<file path="config.mk">
export PLATFORM = ihp-sg13g2
export DESIGN_NAME = clic_dispatch
export DESIGN_NICKNAME = d
export VERILOG_FILES = /design/src/rtl/common_pkg.sv /design/src/rtl/clic_nest_stack.sv /design/src/rtl/clic_dispatch.sv
export SDC_FILE = /design/constraint.sdc
export NUM_CORES = 1
export LEC_CHECK = 0
export BUFFER_PORTS_ARGS = -buffer_cell sg13g2_buf_2
export CAP_MARGIN = 25
export CORE_UTILIZATION = 50
export CTS_CLUSTER_DIAMETER = 150
export DETAILED_ROUTE_END_ITERATION = 7
export PLACE_DENSITY = 0.79
export SYNTH_ARGS = -nofsm -noshare
export SYNTH_HDL_FRONTEND = slang
export SYNTH_SLANG_ARGS = --single-unit
</file>
<file path="constraint.sdc">
create_clock -name clk -period 1.01 [get_ports clk]
set_input_delay 0.202 -clock clk [delete_from_list [all_inputs] [get_ports clk]]
set_output_delay 0.202 -clock clk [all_outputs]
set_load 0.05 [all_outputs]
</file>
<file path="src/rtl/common_pkg.sv">
// Shared types and constants for the CLIC dispatch slice.
package common_pkg;

    localparam int NR_INDEX_BITS = 8;
    typedef logic [NR_INDEX_BITS-1:0] Index;

    // All-ones index: "threshold won" from the arbiter, "nothing active" as threshold
    localparam Index INDEX_NONE = '1;

    // Maximum number of nested (preempted) active interrupts
    localparam int NEST_DEPTH = 4;

    typedef enum logic [1:0] {
        IDLE,
        REQ,
        ACTIVE
    } dispatch_state_e;

endpackage

</file>
<file path="src/rtl/clic_nest_stack.sv">
// LIFO of active interrupt indices; top is the innermost handler, all-ones when empty.
module clic_nest_stack
    import common_pkg::*;
#(
    parameter int DEPTH = 4,
    parameter int CNT_W = $clog2(DEPTH + 1)
) (
    input  logic             clk,
    input  logic             rst_n,
    input  logic             push,
    input  logic             pop,
    input  Index             data,
    output Index             top,
    output logic [CNT_W-1:0] depth,
    output logic             full,
    output logic             empty
);

    Index             mem [DEPTH];
    logic [CNT_W-1:0] count;

    // Push writes the slot just above the current top; pop only moves the count
    always_ff @(posedge clk or negedge rst_n) begin
        if (!rst_n) begin
            count <= '0;
            for (int i = 0; i < DEPTH; i++) begin
                mem[i] <= '0;
            end
        end else if (push && !full) begin
            for (int i = 0; i < DEPTH; i++) begin
                if (CNT_W'(i) == count) begin
                    mem[i] <= data;
                end
            end
            count <= count + 1'b1;
        end else if (pop && !empty) begin
            count <= count - 1'b1;
        end
    end

    // Select the most recently pushed entry, or all-ones when nothing is stored
    always_comb begin
        top = INDEX_NONE;
        for (int i = 0; i < DEPTH; i++) begin
            if (CNT_W'(i + 1) == count) begin
                top = mem[i];
            end
        end
    end

    assign depth = count;
    assign full  = (count == CNT_W'(DEPTH));
    assign empty = (count == '0);

endmodule

</file>
<file path="src/rtl/clic_dispatch.sv">
// CLIC dispatch: offers arbiter winners to the core, tracks nested active handlers.
// Optional feature macro: CLIC_NEST_EN (nesting up to NEST_DEPTH); when undefined
// only one handler can be active and the stack collapses to a single register.
module clic_dispatch
    import common_pkg::*;
#(
    parameter int NEST_DEPTH = common_pkg::NEST_DEPTH
) (
    input  logic                            clk,
    input  logic                            rst_n,
    input  logic                            is_interrupt,
    input  Index                            index,
    output logic                            irq_valid,
    input  logic                            irq_ready,
    output Index                            irq_id,
    input  logic                            complete,
    output logic                            clear_pending,
    output Index                            clear_index,
    output Index                            active_index,
    output logic [$clog2(NEST_DEPTH+1)-1:0] depth,
    output logic                            err
);

    localparam int DW = $clog2(NEST_DEPTH + 1);
`ifdef CLIC_NEST_EN
    localparam int EFF_DEPTH = NEST_DEPTH;
`else
    localparam int EFF_DEPTH = 1;
`endif

    dispatch_state_e state, state_next;
    logic            load_id;
    logic            push;
    logic            pop;
    logic            clear_next;
    logic            err_set;
    logic            int_ok;
    logic            full;
    logic            empty;

    // With an effective depth of 1 the stack is full whenever a handler is
    // active, so the same preemption rule also blocks nesting in that build.
    clic_nest_stack #(
        .DEPTH (EFF_DEPTH),
        .CNT_W (DW)
    ) u_stack (
        .clk   (clk),
        .rst_n (rst_n),
        .push  (push),
        .pop   (pop),
        .data  (irq_id),
        .top   (active_index),
        .depth (depth),
        .full  (full),
        .empty (empty)
    );

    assign int_ok    = is_interrupt && (index != INDEX_NONE);
    assign irq_valid = (state == REQ);

    // Next-state and control decode; complete has priority over a new request
    always_comb begin
        state_next = state;
        load_id    = 1'b0;
        push       = 1'b0;
        pop        = 1'b0;
        clear_next = 1'b0;
        err_set    = complete && ((state == REQ) || empty);
        case (state)
            IDLE: begin
                if (int_ok) begin
                    load_id    = 1'b1;
                    state_next = REQ;
                end
            end
            REQ: begin
                if (irq_ready) begin
                    push       = 1'b1;
                    clear_next = 1'b1;
                    state_next = ACTIVE;
                end
            end
            ACTIVE: begin
                if (complete) begin
                    pop = 1'b1;
                    if (depth == DW'(1)) begin
                        state_next = IDLE;
                    end
                end else if (int_ok && !full) begin
                    load_id    = 1'b1;
                    state_next = REQ;
                end
            end
            default: state_next = IDLE;
        endcase
    end

    // State, offered id, clear pulse and sticky error registers
    always_ff @(posedge clk or negedge rst_n) begin
        if (!rst_n) begin
            state         <= IDLE;
            irq_id        <= '0;
            clear_pending <= 1'b0;
            clear_index   <= '0;
            err           <= 1'b0;
        end else begin
            state         <= state_next;
            clear_pending <= clear_next;
            err           <= err | err_set;
            if (load_id) begin
                irq_id <= index;
            end
            if (clear_next) begin
                clear_index <= irq_id;
            end
        end
    end

endmodule

</file>
==> results.ini, run 1 <==
[global_route]
grt_max_degree=9
grt_pass1_vias=1071
antenna_found_initial=0
grt_overflow=0
grt_use_total_pct=6.38
grt_pass1_wl_um=7370

[synth]
synth_cell_types=19
ys_warn_count=1
syn_area_um2=2440
yosys-top-cells-area=dfrbpq_1 62%, mux2_1 19%, nand2b_1 4.8%, o21ai_1 2.2%, buf_4 1.8%
synthTopCellsByCount=31 x dfrbpq_1, 25 x mux2_1, 13 x nand2b_1
ys.flop_type=dfrbpq_1
ys_ff_latch=31
syn_nets=116
synth_top_area_share_pct=62.2
yosysSeqAreaShare_pct=62.2
syn-instance-count=103
yosys.area.top_type=dfrbpq_1
synth.avg_cell_area_um2=23.7
synth.most_common_cell=dfrbpq_1

[layout]
area_growth_syn_to_layout_pct=31.7
multi_input_area_um2=856
drive_gt1_share_pct=38.6
final_cells=176
diodes=0
fin_area_um2=3220
num-fill-cells=219
nets=184
seqCellArea_um2=1520

[critical_path]
worstSetupEndpointType=output port
cp_slowest_cell=dfrbpq_2
cp_data_arrival_time_ns=0.88
r2r_start=u_stack.depth[2]$_DFFE_PN0P_
cp_cell_sequence=nor2_2 > and2_2 > buf_8 > nand2b_1 > buf_8
reg2regPathDepth=6
worstSetupPathType=reg -> out
r2r_end=irq_id[4]$_DFFE_PN0P_
slowest_delay_ns=0.19
reg2reg_setup_slack_ns=-0.01
path_common_cell=buf_8
cp-start-kind=flip-flop
path_max_fanout=8
worstPathBufferInverterCount=2
critPathTopFamily=simple AND/OR/NAND/NOR gates
worstPathRequired_ns=0.81

[routing]
routed_wl_um=4740
antenna_left=0
vias=960
vias_per_cell=5.45
drtIter0Drc=68
routedWlPerCell_um=26.9
drtPass1Iterations=4
drcViolationCount=0

[place]
portBuffers=42
dp.cells=156
placement.cell_area_um2=2920
dp_hpwl_um=3570
gp_congestion=0.475

[clock_tree]
cts_htree_levels=3
clock-root-buffer=buf_4
cts_buffer_depth=2
clock_latency_ns=0.22
path_clk_slew_ns=0.04
cts_made_buffers=9
clock_sinks=31
postCtsHoldBufs=0
cts_tree=done

[timing]
fanout_violations=0
rsz0062_at_grt=yes
tightest_slew_ns=0.221
finalCriticalPeriod_ns=1.08
hold_viol_final=0
fin_setup_tns_ns=-0.382
slew_headroom_pct=91.2
setup_viol=11
fin_ws_ns=-0.0686
skew_ns=0.00719
fin_crit_sh_pct=107
fmax_mhz=927
slew_violations=0

[worst_hold_path]
hold_depth=3
min_path_type=in -> reg
worstHoldStart=irq_ready
min_delay_worst_endpoint=state[0]$_DFFE_PN0P_

[power_and_ir_drop]
leakage_uw=0.120
p_per_area_nw_per_um2=1790
irDropWorstVdd_v=0.0158

[floorplanning]
die_area_um2=11000
core-area_um2=4740
die_w_um=105
fp-row-count=18
die_y_um=105
num_tap_cells=0
pin_count=43
start_util_pct=51.5

[run]
drv_cap=0

[status]
violations=negative setup slack
status=finished, violations left

==> registers in the layout, summed over array words and instances, names as in the netlist <==
signal and count:
clear_index 8, irq_id 8, err 1, u_stack.depth 3, u_stack.mem 8, clear_pending 1, state 2
==> logic make-up after synthesis <==
group                  after synthesis  synth area share, %
DFF                                 31                 62.2
and+or+nand+nor                     29                 11.2
AOI/OAI and AO/OA                   11                 4.46
buffers and inverters                7                 3.49
muxes                               25                 18.6
==> metal layers <==
metal	wire (um)	global-route usage, %	vias up
Metal1	-	-	524
Metal2	2890	18.3	424
Metal3	1780	8.48	12
Metal4	57	0	0
Metal5	0	0	-
==> per-stage QoR <==
stage	setup slack [ns]	hold WS, ns	util, %	power [uW]
finish	-0.0686	0.182	67.9	5750
CTS	-0.0613	0.176	67.4	5760
floorplan	0.00583	0.297	-	4260
global placement	-0.0198	0.274	61.6	4860
detailed placement	-0.0423	0.281	61.6	4920
global route	-0.124	0.170	67.9	6010
==> repair_timing <==
action,4_1_cts,5_1_grt
setup buffers,4,1
endpoints found under the setup margin,8,25
cloned,0,0
pin swaps,2,3
resized for setup,12,4
==> cells in the final DEF, fill, tap and decap left out, drive strengths merged, types with 2 or more instances in the layout <==
cell type,synthesis,layout
o21ai,6,6
a21oi,3,3
nor2,2,2
mux2,25,25
nor2b,3,3
dfrbpq,31,31
inv,2,3
and2,2,2
nand3b,2,2
nand4,2,2
buf,5,77
nand2b,13,13
nor3,3,3
==> worst reg2reg max path, stage delays in order, from the launching register on <==
cell	delay, ns
dfrbpq_2	0.20
nor2_2	0.04
buf_1	0.10
a221oi_1	0.16
nand2b_1	0.13
buf_2	0.14
mux2_1	0.14
==> worst max-delay path by stage <==
stage | depth (start not counted) | slack (ns) | endpoint | startpoint
after floorplan | 4 | 0.006 | active_index[0] | u_stack.depth[2]$_DFFE_PN0P_
after global placement | 6 | -0.02 | irq_id[4]$_DFFE_PN0P_ | index[3]
after detailed placement | 6 | -0.04 | irq_id[7]$_DFFE_PN0P_ | index[3]
after CTS | 5 | -0.06 | active_index[3] | u_stack.depth[1]$_DFFE_PN0P_
after global routing | 5 | -0.12 | active_index[3] | u_stack.depth[2]$_DFFE_PN0P_
final | 5 | -0.07 | active_index[3] | u_stack.depth[2]$_DFFE_PN0P_
==> cell type report <==
type	count	share of cell area (%)
multi-input combinational	65	26.6
sequential	31	47.4
clock buffer	15	5.42
timing repair buffer	62	20.0
clock inverter	1	0.169
inverter	2	0.339
==> where the power goes <==
| part | total, uW | internal (uW) | switching, uW |
|---|---|---|---|
| Sequential | 2640 | 2400 | 239 |
| Combinational | 2410 | 1010 | 1400 |
| Clock | 700 | 395 | 305 |
No activity file was read; power rests on OpenSTA's default activity.
==> run 2: changes to the inputs <==
--- a/config.mk
+++ b/config.mk
@@ -7,10 +7,9 @@
 export LEC_CHECK = 0
 export BUFFER_PORTS_ARGS = -buffer_cell sg13g2_buf_2
 export CAP_MARGIN = 25
-export CORE_UTILIZATION = 50
+export CORE_UTILIZATION = 35
 export CTS_CLUSTER_DIAMETER = 150
 export DETAILED_ROUTE_END_ITERATION = 7
-export PLACE_DENSITY = 0.79
 export SYNTH_ARGS = -nofsm -noshare
 export SYNTH_HDL_FRONTEND = slang
 export SYNTH_SLANG_ARGS = --single-unit
==> run 2 against run 1 <==
The flow still finishes with violations (negative setup slack). Clock power rose by 1%. Wire length rose by 5.4%. Via count rose by 6.9%. Combinational power rose by 5%.
==> results.ini, run 2 (synthesis gave the netlist of run 1 again) <==
[routing]
drcViolationCount=0  ; unchanged
vias_per_cell=5.46  ; about the same
antenna_left=0  ; unchanged
drtPass1Iterations=4  ; unchanged
routed_wl_um=4990  ; +5.4%
routedWlPerCell_um=26.6  ; -1.3%
drtIter0Drc=55  ; -19%
vias=1026  ; +6.9%

[layout]
fin_area_um2=3330  ; +3.7%
drive_gt1_share_pct=36.7  ; -1.9 points
area_growth_syn_to_layout_pct=36.7
num-fill-cells=389  ; +78%
reg_top3=clear_index: 8 flops, irq_id: 8 flops, u_stack.mem: 8 flops
final_core_util_pct=50.6  ; -17 points
diodes=0  ; unchanged
layout_common_cells=37 x buf_2, 30 x buf_1, 28 x dfrbpq_1
layout_commonest_cell=buf_2
nets=196  ; +6.5%

[power_and_ir_drop]
p_total_uw=5870  ; +2.1%
leakage_uw=0.224  ; +86%
p_per_area_nw_per_um2=1760  ; -1.6%
irDropWorstVdd_v=0.00627  ; -60%

[floorplanning]
die_area_um2=14000  ; +28%
fp-row-count=21  ; +3
start_util_pct=37.0  ; -15 points
die_w_um=119  ; +13%
die_y_um=119  ; +13%
core-area_um2=6590  ; +39%
pin_count=43  ; unchanged
num_tap_cells=0  ; unchanged

[critical_path]
cp-start-kind=flip-flop
path_max_fanout=5  ; -3
cp_data_arrival_time_ns=0.86  ; -0.02 ns
worstSetupPathType=reg -> out
worstSetupEndpointType=output port
worstPathRequired_ns=0.81  ; about the same

[global_route]
grt_max_degree=9  ; unchanged
grt_pass1_wl_um=7860  ; +6.7%
antenna_found_initial=0  ; unchanged
grt_pass1_vias=1156  ; +7.9%
grt_overflow=0  ; unchanged
grt_use_total_pct=5.24  ; -1.1 points

[timing]
tightest_slew_ns=0.227  ; +0.00626 ns
fmax_mhz=941  ; +1.5%
slew_violations=0  ; unchanged
fanout_violations=0  ; unchanged
hold_viol_final=0  ; unchanged
finalCriticalPeriod_ns=1.06  ; -0.0158 ns
fin_crit_sh_pct=105  ; -1.6 points
slew_headroom_pct=90.9  ; -0.25 points
rsz0062_at_grt=yes
skew_ns=0.00608  ; -0.00110 ns
fin_ws_ns=-0.0528  ; +0.0158 ns
setup_viol=8  ; -3

[place]
placement.cell_area_um2=2970  ; +2.0%
gp_congestion=0.510  ; +7.4%
dp_hpwl_um=3780  ; +5.8%
portBuffers=42  ; unchanged

[clock_tree]
clock_sinks=31  ; unchanged
cts_tree=done
cts_buffer_depth=2  ; unchanged
clock-root-buffer=buf_4
postCtsHoldBufs=0  ; unchanged
clock_latency_ns=0.22  ; about the same
cts_htree_levels=3  ; unchanged
path_clk_slew_ns=0.04  ; about the same
cts_made_buffers=9  ; unchanged

[status]
violations=negative setup slack
status=finished, violations left

[worst_hold_path]
min_path_type=in -> reg

[run]
drv_cap=0  ; unchanged

run 2: cell types whose count changed in the layout (fill, tap and decap cells not counted), sizes merged:
cell / previous run / this run
buf: 77 / 89
run 2: layer usage:
metal | global-route usage, % | routed length (um)
Metal2 | 13.2 | 2660
Metal5 | 0 | 0
Metal4 | 0 | 28
Metal3 | 8.30 | 2310
run 2: through the flow:
stage / hold WS (ns) / instances / TNS, ns / setup WS [ns]
3_5_place_dp: 0.275 / 165 / -0.273 / -0.0454
5_1_grt: 0.172 / 188 / -0.989 / -0.117
4_1_cts: 0.174 / 185 / -0.438 / -0.0745
3_3_place_gp: 0.277 / 165 / -0.160 / -0.0221
6_report: 0.180 / 188 / -0.335 / -0.0528
2_1_floorplan: 0.297 / 103 / 0 / 0.00583
run 2: critical path, stage by stage (launching register included):
cell,delay (ns)
dfrbpq_2,0.19
nor2_2,0.07
and2_2,0.13
buf_8,0.08
nand2b_1,0.06
buf_4,0.11
run 2: layout make-up:
class	count	area, um^2	share of cell area (%)
flip-flops and latches	31	1520	45.7
multi-input cells	65	867	26.0
repair buffers	74	753	22.6
clock buffers	15	174	5.22
inverters	2	10.9	0.326
clock inverters	1	5.44	0.163
run 2: what timing repair did:
item,CTS,global route
setup endpoints to repair,8,27
pin swaps,2,2
setup buffers,4,4
gates cloned,0,0
gates resized for setup,15,8
run 2: power breakdown:
group | switching (uW) | total, uW | internal [uW]
logic | 1420 | 2520 | 1100
clock network | 315 | 710 | 395
registers | 242 | 2650 | 2400
run 2: worst paths after layout:
check / start / end / slack, ns / cells after the start
worst min-delay path: irq_ready / state[0]$_DFFE_PN0P_ / 0.18 / 3
worst max-delay path: u_stack.depth[1]$_DFFE_PN0P_ / active_index[7] / -0.05 / 5
worst min register to register: err$_DFF_PN0_ / err$_DFF_PN0_ / 0.28 / 1
worst max register to register: u_stack.depth[1]$_DFFE_PN0P_ / irq_id[7]$_DFFE_PN0P_ / 0.02 / 6
max in group asynchronous: rst_n / clear_index[1]$_DFFE_PN0P_ / 0.50 / 2
min in group asynchronous: rst_n / err$_DFF_PN0_ / 0.21 / 1
